==> src/rtl/uart_rx_fifo_if.sv <==
// Handshake bundle between the UART receiver / register interface and the rx byte FIFO.
// The master side drives pushes, pops and the overrun clear; the slave side is the FIFO.
interface uart_rx_fifo_if #(
  parameter int DEPTH = 16
);
  localparam int CW = $clog2(DEPTH) + 1;

  logic [7:0]    in_data;
  logic          in_valid;
  logic          rd_pop;
  logic          overrun_clr;
  logic [7:0]    rd_data;
  logic          rd_valid;
  logic          full;
  logic          almost_full;
  logic [CW-1:0] count;
  logic          overrun;

  modport master (
    output in_data, in_valid, rd_pop, overrun_clr,
    input  rd_data, rd_valid, full, almost_full, count, overrun
  );

  modport slave (
    input  in_data, in_valid, rd_pop, overrun_clr,
    output rd_data, rd_valid, full, almost_full, count, overrun
  );
endinterface

==> src/rtl/uart_rx_fifo.sv <==
// Receive-side byte FIFO with first-word-fall-through head and a sticky overrun flag.
// Occupancy lives in its own register; every output derives from registered state only.
module uart_rx_fifo #(
  parameter int DEPTH    = 16,
  parameter int AF_LEVEL = 12
) (
  input logic           clk,
  input logic           rst,
  uart_rx_fifo_if.slave bus
);
  localparam int AW = $clog2(DEPTH);
  localparam int CW = AW + 1;
  localparam logic [CW-1:0] FULL_CNT = CW'(DEPTH);
  localparam logic [CW-1:0] AF_CNT   = CW'(AF_LEVEL);

  logic [7:0]    mem [DEPTH];
  logic [AW-1:0] wr_ptr;
  logic [AW-1:0] rd_ptr;
  logic [CW-1:0] cnt;
  logic          ovr;

  logic pop_ok;
  logic push_ok;
  logic drop;

  // A pop in the same cycle frees the slot, so a full queue still accepts the byte.
  assign pop_ok  = bus.rd_pop && (cnt != '0);
  assign push_ok = bus.in_valid && ((cnt != FULL_CNT) || pop_ok);
  assign drop    = bus.in_valid && !push_ok;

  always_ff @(posedge clk) begin
    if (push_ok) mem[wr_ptr] <= bus.in_data;
  end

  always_ff @(posedge clk) begin
    if (rst) begin
      wr_ptr <= '0;
      rd_ptr <= '0;
      cnt    <= '0;
      ovr    <= 1'b0;
    end else begin
      if (push_ok) wr_ptr <= wr_ptr + 1'b1;
      if (pop_ok)  rd_ptr <= rd_ptr + 1'b1;
      case ({push_ok, pop_ok})
        2'b10:   cnt <= cnt + 1'b1;
        2'b01:   cnt <= cnt - 1'b1;
        default: cnt <= cnt;
      endcase
      // A drop in the same cycle as a clear keeps the flag set.
      if (drop)                 ovr <= 1'b1;
      else if (bus.overrun_clr) ovr <= 1'b0;
    end
  end

  always_comb begin
    bus.rd_data     = (cnt != '0) ? mem[rd_ptr] : 8'h00;
    bus.rd_valid    = (cnt != '0);
    bus.full        = (cnt == FULL_CNT);
    bus.almost_full = (cnt >= AF_CNT);
    bus.count       = cnt;
    bus.overrun     = ovr;
  end
endmodule

==> src/flat_wrapper.sv <==
// flat-port wrapper written by rule: the top's interface ports become plain ports
module uart_rx_fifo_flat 
#(
  parameter int DEPTH    = 16,
  parameter int AF_LEVEL = 12
)
  (clk, rst, bus_in_data, bus_in_valid, bus_rd_pop, bus_overrun_clr, bus_rd_data, bus_rd_valid, bus_full, bus_almost_full, bus_count, bus_overrun);
  uart_rx_fifo_if #(.DEPTH(DEPTH)) bus_i ();
  input logic clk;
  input logic rst;
  input wire logic [$bits(bus_i.in_data)-1:0] bus_in_data;
  input wire logic [$bits(bus_i.in_valid)-1:0] bus_in_valid;
  input wire logic [$bits(bus_i.rd_pop)-1:0] bus_rd_pop;
  input wire logic [$bits(bus_i.overrun_clr)-1:0] bus_overrun_clr;
  output wire logic [$bits(bus_i.rd_data)-1:0] bus_rd_data;
  output wire logic [$bits(bus_i.rd_valid)-1:0] bus_rd_valid;
  output wire logic [$bits(bus_i.full)-1:0] bus_full;
  output wire logic [$bits(bus_i.almost_full)-1:0] bus_almost_full;
  output wire logic [$bits(bus_i.count)-1:0] bus_count;
  output wire logic [$bits(bus_i.overrun)-1:0] bus_overrun;
  assign bus_i.in_data = bus_in_data;
  assign bus_i.in_valid = bus_in_valid;
  assign bus_i.rd_pop = bus_rd_pop;
  assign bus_i.overrun_clr = bus_overrun_clr;
  assign bus_rd_data = bus_i.rd_data;
  assign bus_rd_valid = bus_i.rd_valid;
  assign bus_full = bus_i.full;
  assign bus_almost_full = bus_i.almost_full;
  assign bus_count = bus_i.count;
  assign bus_overrun = bus_i.overrun;
  uart_rx_fifo #(.DEPTH(DEPTH), .AF_LEVEL(AF_LEVEL)) u_core (.clk(clk), .rst(rst), .bus(bus_i));
endmodule
==> config.mk <==
export PLATFORM = asap7
export DESIGN_NAME = uart_rx_fifo_flat
export DESIGN_NICKNAME = d
export VERILOG_FILES = /design/src/rtl/uart_rx_fifo_if.sv /design/src/rtl/uart_rx_fifo.sv /design/src/flat_wrapper.sv
export SDC_FILE = /design/constraint.sdc
export NUM_CORES = 1
export LEC_CHECK = 0
export BUFFER_PORTS_ARGS = -buffer_cell BUFx2_ASAP7_75t_R
export CAP_MARGIN = 20
export CORE_MARGIN = 0.5
export CORE_UTILIZATION = 30
export CORNER = BC
export CTS_CLUSTER_DIAMETER = 20
export DETAILED_ROUTE_END_ITERATION = 8
export GPL_ROUTABILITY_DRIVEN = 0
export SLEW_MARGIN = 20
export SYNTH_ARGS = -nofsm -noshare
export SYNTH_HDL_FRONTEND = slang
export SYNTH_SLANG_ARGS = --single-unit
==> constraint.sdc <==
# times in ps, capacitances in fF
create_clock -name clk -period 590 [get_ports clk]
set_input_delay 177 -clock clk [delete_from_list [all_inputs] [get_ports clk]]
set_output_delay 177 -clock clk [all_outputs]
set_load 1 [all_outputs]
==> results.md, run 1 <==
* Clock Path Buffers at 2
* HPWL after DPL at 1.52 mm
* Crit end category: primary output
* Detail Route Antenna Nets at 0
* Crit Path Class: flip-flop to primary output
* PD cells at 11900 nW/µm²
* Setup bufs post-CTS at 0
* # H-tree levels at 4
* Ys Warns at 1
* Outcome: finished, final reports clean
* Post-layout util at 32.8%
* RSZ-0062 raised after global routing: false
* Mapped Area at 103 µm²
* Most common cell after layout, fill and taps aside: DFFHQNx1
* Post-synth cell types at 31
* Vias in the first global route at 6465
* Worst-skew pair later-pin latency at 62 ps
* Top_reg_cell synth: DFFHQNx1
* Worst setup SP type: flip-flop
* All-Layer GR Usage at 7.40%
* Setup tns final at 0 ps
* Cells after synthesis at 848
* ANT cells at 0
* CTS Hold Buffers Added at 0
* Worst slew pin tran at 179 ps
* DR vias at 7432
* Post-CTS sizing at 0
* Root buffer cell: BUFx4
* CTS tree: built
* Max Cap Viol at 0
* I/O Pins at 30
* Die extent in y at 19.5 µm
* Syn-to-layout area delta at 8.28%
* Drt wl/cell at 2.33 µm
* Largest fanout on the critical path at 51
* Share of cells above drive strength 1 at 23.2%
* Post-layout min period at 512 ps
* DR WL M3 at 1.12 mm
* Static Leak at 69.5 nW
* Global-route wire length before repair at 3.52 mm
* GRT overflow at 0
* Reg clk slew, reported paths at 13 ps
* Syn_nets at 863
* Full die area at 380 µm²
* M2 WL at 976 µm
* Switching Share at 32.1%
* Fmax at 1.95 GHz
* Sequential fraction of the synthesis area at 41.5%
* Layout Skew at 3.67 ps
* Wirelength, routed at 2.32 mm
* Number of synthesized register bits at 146
* VDD IR max at 3.13 mV
* Sink Count at 146
* Max Slew Vio Count at 0
* Die width at 19.5 µm
* Via density at 7.49
* DRC viols at 0
* DR iter-0 viols at 202
* Net switching power figure at 426 µW
* Combinational share of power at 30.4%
* Most frequent cells in the layout: DFFHQNx1 (145), INVx1 (138), AND3x1 (117), AO21x1 (111), NAND2x1 (92)
* Worst Path Arrival at 335 ps
* CORE AREA at 338 µm²
* Syn avg cell area at 0.121 µm²
* Internal at 900 µW
* Starting density of the core at 30.3%
* Final Net Count at 858
* CTS Buf Count at 17
* M4 routed WL at 170 µm
* Std-Cell Rows at 68
* CP required at 413 ps
* Asr flop ratio synth at 0%
* Rel. slew slack at 44.1%
* Reg power frac at 39.8%
* # port buffers at 29
* Hold_ws at 44.8 ps
* Clock power frac at 29.8%
* Final Cycle Share at 86.8%
* Fill count at 1592
* Pin count of the biggest net entering global routing at 52
* Drt first pass iters at 4
* Final Setup Violations at 0
* Hold Crit Class: flip-flop to flip-flop
* Fin. Hold Viols at 0
## critical path, cell delays in order, from the launching register on
cell and delay [ps]:
DFFHQNx3 92, BUFx6f 38, OA211x2 43, OA33x2 29
AND3x1 13, BUFx2 14
## stage by stage
stage / worst slack (ps) / power [mW] / cell area [µm²] / instances
6_report: 77.9 / 1.33 / 111 / 992
5_1_grt: 73.0 / 1.36 / 111 / 992
4_1_cts: 85.4 / 1.33 / 111 / 992
3_5_place_dp: 165 / 0.940 / 105 / 960
3_3_place_gp: 165 / 0.939 / 105 / 959
2_1_floorplan: 205 / 0.872 / 103 / 848
## Yosys cell counts, drive strengths merged (8+ instances only)
library cell	n	share of area, %
OA21	24	2.4
AO21	111	9.5
OA211	70	8.0
DFFHQN	146	42
AND2	10	0.85
BUF	61	4.5
NAND2	93	8.0
NOR2	8	0.68
INV	138	5.9
AND3	117	10
OA33	16	2.3
OR3	20	1.7
## area by class of cell
class / instances / area, µm² / share of cell area, %
inverter: 138 / 6.04 / 5.44
sequential: 146 / 42.6 / 38.4
clock buffer: 22 / 4.46 / 4.02
timing repair buffer: 37 / 2.99 / 2.69
clock inverter: 10 / 1.66 / 1.50
multi-input combinational: 503 / 49.3 / 44.4
tap: 136 / 3.97 / 3.57
## layer usage
| layer | global-route usage, % | share of wire (%) | vias up |
|---|---|---|---|
| M1 | - | - | 2866 |
| M2 | 18.0 | 42 | 4154 |
| M3 | 14.5 | 49 | 374 |
| M4 | 1.77 | 7.3 | 38 |
| M5 | 1.75 | 1.9 | 0 |
| M6 | 0 | 0 | 0 |
| M7 | 0 | 0 | - |
## logic make-up (layout without fill, tap and decap cells)
kind of cell | count (synthesis) | count (layout) | share of synthesized area [%]
compound gates | 238 | 238 | 24.7
flops | 146 | 146 | 41.5
simple gates | 261 | 261 | 22.7
fa+ha+maj | 2 | 2 | 0.398
buf+inv | 199 | 207 | 10.4
xor+xnor | 2 | 2 | 0.313
## worst paths after layout
| path | cells after the start | start | to | slack [ps] |
|---|---|---|---|---|
| worst max register to register | 4 | u_core.bus.count[3] | u_core.mem[7][5] | 282 |
| worst max-delay path | 5 | flip-flop | bus_rd_data[3] | 78 |
| worst min-delay path | 2 | u_core.rd_ptr[2] | flip-flop | 45 |
| worst min register to register | 2 | u_core.rd_ptr[2] | flip-flop | 45 |
## registers in the layout, summed over array words and instances (netlist names), named ones only
signal / flops
u_core.bus.overrun: 1
u_core.wr_ptr: 4
u_core.rd_ptr: 4
u_core.mem: 128
u_core.bus.count: 5
## power groups by stage
stage	Combinational, mW	Sequential [mW]	Clock [mW]
5_1_grt	0.422	0.531	0.410
3_5_place_dp	0.401	0.539	0
2_1_floorplan	0.350	0.522	0
3_3_place_gp	0.399	0.540	0
6_report	0.403	0.527	0.395
4_1_cts	0.402	0.528	0.397
No activity file was read; power rests on OpenSTA's default activity.
==> inputs of run 2 (changes only) <==
--- a/config.mk
+++ b/config.mk
@@ -5,13 +5,13 @@
 export SDC_FILE = /design/constraint.sdc
 export NUM_CORES = 1
 export LEC_CHECK = 0
-export BUFFER_PORTS_ARGS = -buffer_cell BUFx2_ASAP7_75t_R
 export CAP_MARGIN = 20
 export CORE_MARGIN = 0.5
 export CORE_UTILIZATION = 30
 export CORNER = BC
 export CTS_CLUSTER_DIAMETER = 20
 export DETAILED_ROUTE_END_ITERATION = 8
+export DONT_BUFFER_PORTS = 1
 export GPL_ROUTABILITY_DRIVEN = 0
 export SLEW_MARGIN = 20
 export SYNTH_ARGS = -nofsm -noshare
==> results.md, run 2 (same netlist as run 1, synthesis figures left out) <==
* Worst reg2reg startpoint: u_core.bus.count[3]
* Root buffer cell: BUFx4
* ANT cells at 0
* Most common cell after layout, fill and taps aside: DFFHQNx1
* Starting density of the core at 30.3%
* DP Area at 103 µm²
* Worst R2R Setup Slack at 280 ps
* Detail Route Antenna Nets at 0
* Wirelength, routed at 2.30 mm
* Pin count of the biggest net entering global routing at 48
* CP required at 413 ps
* Global-route wire length before repair at 3.47 mm
* Std-Cell Rows at 68
* Syn-to-layout area delta at 6.80%
* CORE AREA at 338 µm²
* Fin. Hold Viols at 0
* Fin area at 110 µm²
* Reg-to-Reg End: u_core.mem[6][7]
* Hold Crit Class: flip-flop to flip-flop
* Final Cycle Share at 82.8%
* Max Cap Viol at 0
* Worst setup SP type: flip-flop
* Worst Hold End: u_core.mem[10][3]
* VDD IR max at 2.77 mV
* Rel. slew slack at 44.0%
* CTS Hold Buffers Added at 0
* Die extent in y at 19.5 µm
* Largest fanout on the critical path at 47
* Crit Path Class: flip-flop to primary output
* Fmax at 2.05 GHz
* Worst-skew pair later-pin latency at 63 ps
* Die width at 19.5 µm
* # port buffers at 0
* Clock Path Buffers at 2
* Layout Skew at 4.24 ps
* Post-layout min period at 489 ps
* Full die area at 380 µm²
* Worst Path Arrival at 312 ps
* # H-tree levels at 4
* PD cells at 12000 nW/µm²
* Fill count at 1493
* Hold path start: u_core.mem[10][3]
* DR iter-0 viols at 240
* Setup bufs post-CTS at 0
* Outcome: finished, final reports clean
* Drt first pass iters at 4
* CTS Buf Count at 17
* Max Slew Vio Count at 0
* Share of cells above drive strength 1 at 20.5%
* RSZ-0062 raised after global routing: false
* DRC viols at 0
* Crit end category: primary output
* Total chip power at 1.31 mW
* Worst slew pin tran at 179 ps
* Final Setup Violations at 0
* Hold path cells at 2
* All-Layer GR Usage at 7.31%
* I/O Pins at 30
* Post-CTS sizing at 0
* CTS tree: built
* Reg2reg path depth at 4
* Final Net Count at 828
* Static Leak at 68.6 nW
* DR vias at 7228
* HPWL after DPL at 1.49 mm
* Biggest register: u_core.mem
* Sink Count at 146
* Setup tns final at 0 ps
* Drt wl/cell at 2.39 µm
* Reg clk slew, reported paths at 14 ps
* Via density at 7.51
* Max reg flops at 128
* GRT overflow at 0
* Most frequent cells in the layout: DFFHQNx1 (145), INVx1 (138), AND3x1 (117), AO21x1 (111), NAND2x1 (92)
* Vias in the first global route at 6184
run 2: changes by cell type in the layout (fill, tap and decap cells not counted), sizes merged:
cell and delta:
BUF -31, CKINVDC +1
run 2: per-stage QoR:
step	cells	hold WS, ps	setup WS [ps]	utilization, %
5_1_grt	962	46.3	96.4	32.4
3_5_place_dp	930	44.6	173	30.4
6_report	962	45.1	101	32.4
2_1_floorplan	848	43.4	205	-
3_3_place_gp	929	44.6	176	30.3
4_1_cts	962	45.3	118	32.4
run 2: worst max path at each step:
stage	startpoint	to	slack, ps
floorplan	bus_in_valid	u_core.bus.count[3]	205
global placement	bus_rd_pop	u_core.mem[6][4]	176
detailed placement	bus_rd_pop	u_core.mem[6][3]	173
CTS	flip-flop	bus_rd_data[1]	118
global route	flip-flop	bus_rd_data[1]	96
finish	flip-flop	bus_rd_data[2]	101
run 2: report_power, final:
part	internal [mW]	switching, mW	total [mW]
Clock	0.244	0.180	0.424
Sequential	0.478	0.0487	0.527
Combinational	0.172	0.192	0.364
run 2: per-layer routing:
metal  GRT usage (%)  wire, µm  vias to the layer above
M1                 -         -                     2806
M2              17.4       968                     4033
M3              14.0      1100                      338
M4              2.18       168                       49
M5              2.04        67                        2
M6                 0         0                        0
M7                 0         0                        -
run 2: worst max-delay path, cell delays in order (launching register included):
cell and delay, ps:
DFFHQNx3 90, BUFx6f 42, OA211x2 39, OA33x2 29, AND3x1 15
run 2: layout make-up:
class                   count  area (µm²)  share of cell area (%)
clock buffers              21        4.71                    4.30
clock inverters            11        2.10                    1.92
inverters                 138        6.04                    5.51
multi-input cells         503        49.3                    45.0
flip-flops and latches    146        42.6                    38.9
well taps                 136        3.97                    3.62
repair buffers              7       0.787                   0.719
==> inputs of run 3 (changes only) <==
==> constraint.sdc (replaced) <==
# times in ps, capacitances in fF
create_clock -name clk -period 440 [get_ports clk]
set_input_delay 132 -clock clk [delete_from_list [all_inputs] [get_ports clk]]
set_output_delay 132 -clock clk [all_outputs]
set_load 1 [all_outputs]
==> results.md, run 3 (same netlist as run 1, synthesis figures left out) <==
* VDD IR max at 4.56 mV
* Fin area at 110 µm²
* Largest stage delay, worst path at 79 ps
* Std-Cell Rows at 68
* Die width at 19.5 µm
* CTS Buf Count at 17
* Setup bufs post-CTS at 0
* M3 usage at 13.3%
* Reg power frac at 39.3%
* Max Cap Viol at 0
* Full die area at 380 µm²
* CTS tree: built
* CORE AREA at 338 µm²
* CP required at 308 ps
* Reg-to-Reg End: u_core.bus.count[3]
* DP Worst Slack at 83.7 ps
* Fmax at 2.42 GHz
* Post-CTS sizing at 0
* HPWL after DPL at 1.46 mm
* Internal at 1.21 mW
* Final Setup Violations at 0
* RSZ-0062 raised after global routing: false
* Biggest register: u_core.mem
* All-Layer GR Usage at 7.18%
* Setup WS post-layout at 26.0 ps
* DR iter-0 viols at 217
* Worst reg2reg startpoint: u_core.bus.count[3]
* I/O Pins at 30
* M4 Usage GRT at 1.74%
* ANT cells at 0
* Die extent in y at 19.5 µm
* Worst Hold End: u_core.mem[14][1]
* Worst R2R Setup Slack at 130 ps
* Hold path start: u_core.mem[14][1]
* Rel. slew slack at 50.5%
* Outcome: finished, final reports clean
* Net switching power figure at 572 µW
* Pin count of the biggest net entering global routing at 47
* Drt wl/cell at 2.33 µm
* Wirelength, routed at 2.24 mm
* Most common cell after layout, fill and taps aside: DFFHQNx1
* GRT overflow at 0
* Sink Count at 146
* Reg2reg path depth at 10
* PD cells at 16300 nW/µm²
* Worst slew pin tran at 158 ps
* CTS Hold Buffers Added at 0
* Root buffer cell: BUFx4
* Hold path cells at 2
* # H-tree levels at 4
* Detail Route Antenna Nets at 0
* # port buffers at 0
* Final Cycle Share at 94.1%
* Max Slew Vio Count at 0
* Largest fanout on the critical path at 46
* Global-route wire length before repair at 3.41 mm
* Via density at 7.39
* Max reg flops at 128
* Reg clk slew, reported paths at 14 ps
* Clock power frac at 32.6%
* Crit Path Class: flip-flop to primary output
* Drt first pass iters at 4
* Vias in the first global route at 6206
* Crit end category: primary output
* Static Leak at 69.2 nW
* Top delay family on crit path: flip-flops
* Fin. Hold Viols at 0
* M2 Track Usage GR at 18.9%
* DP Area at 103 µm²
* Clock Path Buffers at 2
* Post-layout min period at 414 ps
* DRC viols at 0
* Worst-skew pair later-pin latency at 64 ps
* DR vias at 7133
* Setup tns final at 0 ps
* Switching Share at 32.0%
* Share of cells above drive strength 1 at 20.7%
* Combinational share of power at 28.1%
* Layout Skew at 5.48 ps
* Worst setup SP type: flip-flop
* Buf/Inv on CP at 1
* Most crowded layer after global routing: M2
* Hold Crit Class: flip-flop to flip-flop
* CP Cell Sequence: BUFx6f > OA211x2 > OA33x2 > AND3x1
* Starting density of the core at 30.3%
* Syn-to-layout area delta at 7.07%
* Final Net Count at 831
* Worst Path Arrival at 282 ps
* Most frequent cells in the layout: DFFHQNx1 (145), INVx1 (138), AND3x1 (117), AO21x1 (111), NAND2x1 (92)
* Critical path's slowest cell: DFFHQNx3
==> run 3: cell count changes in the layout (fill, tap and decap cells not counted) <==
cell | before | now
INVx5 | 3 | 2
INVx6 | 3 | 2
BUFx6f | 3 | 2
CKINVDCx6p67 | 3 | 1
BUFx12 | 2 | 4
INVx8 | 0 | 2
BUFx3 | 4 | 7
CKINVDCx5p33 | 1 | 2
==> run 3: worst reg2reg max path, stage by stage, from the launching register on <==
cell	delay, ps
DFFHQNx1	55
AND5x1	52
OR3x1	28
INVx1	20
FAx1	26
INVx1	17
FAx1	26
INVx1	9
OR4x1	31
OA211x2	30
AO21x1	16
==> run 3: final cells by class <==
cell class	instances	area, µm²
multi-input combinational	503	49.3
clock inverter	10	1.79
clock buffer	22	4.94
fill	1555	228
sequential	146	42.6
timing repair buffer	10	1.14
inverter	138	6.04
tap	136	3.97
==> run 3: metrics by stage <==
step | hold slack, ps | power (mW) | std cells | utilization (%)
after floorplan | 43.4 | 1.17 | 848 | -
after global placement | 44.6 | 1.22 | 932 | 30.4
after detailed placement | 44.5 | 1.22 | 933 | 30.5
after CTS | 45.2 | 1.79 | 965 | 32.5
after global routing | 46.1 | 1.83 | 965 | 32.5
final | 45.2 | 1.79 | 965 | 32.5
==> run 3: power by group through the flow <==
stage / registers, mW / logic (mW) / clock network [mW]
after global placement: 0.718 / 0.497 / 0
after CTS: 0.703 / 0.500 / 0.585
after global routing: 0.707 / 0.524 / 0.600
final: 0.702 / 0.502 / 0.582
after floorplan: 0.700 / 0.469 / 0
after detailed placement: 0.719 / 0.499 / 0
==> run 3: routing by layer <==
| layer | wire length, µm | up-vias |
|---|---|---|
| M7 | 0 | - |
| M6 | 0 | 0 |
| M5 | 25 | 0 |
| M4 | 173 | 34 |
| M3 | 1050 | 350 |
| M2 | 999 | 3936 |
| M1 | - | 2813 |
==> run 3: worst max path at each step <==
stage / endpoint / cells past startpoint / slack (ps)
floorplan: u_core.bus.count[3] / 10 / 100
global placement: u_core.bus.count[3] / 10 / 91
detailed placement: u_core.bus.count[3] / 10 / 84
CTS: bus_rd_data[4] / 5 / 35
global route: bus_rd_data[3] / 4 / 19
finish: bus_rd_data[6] / 4 / 26
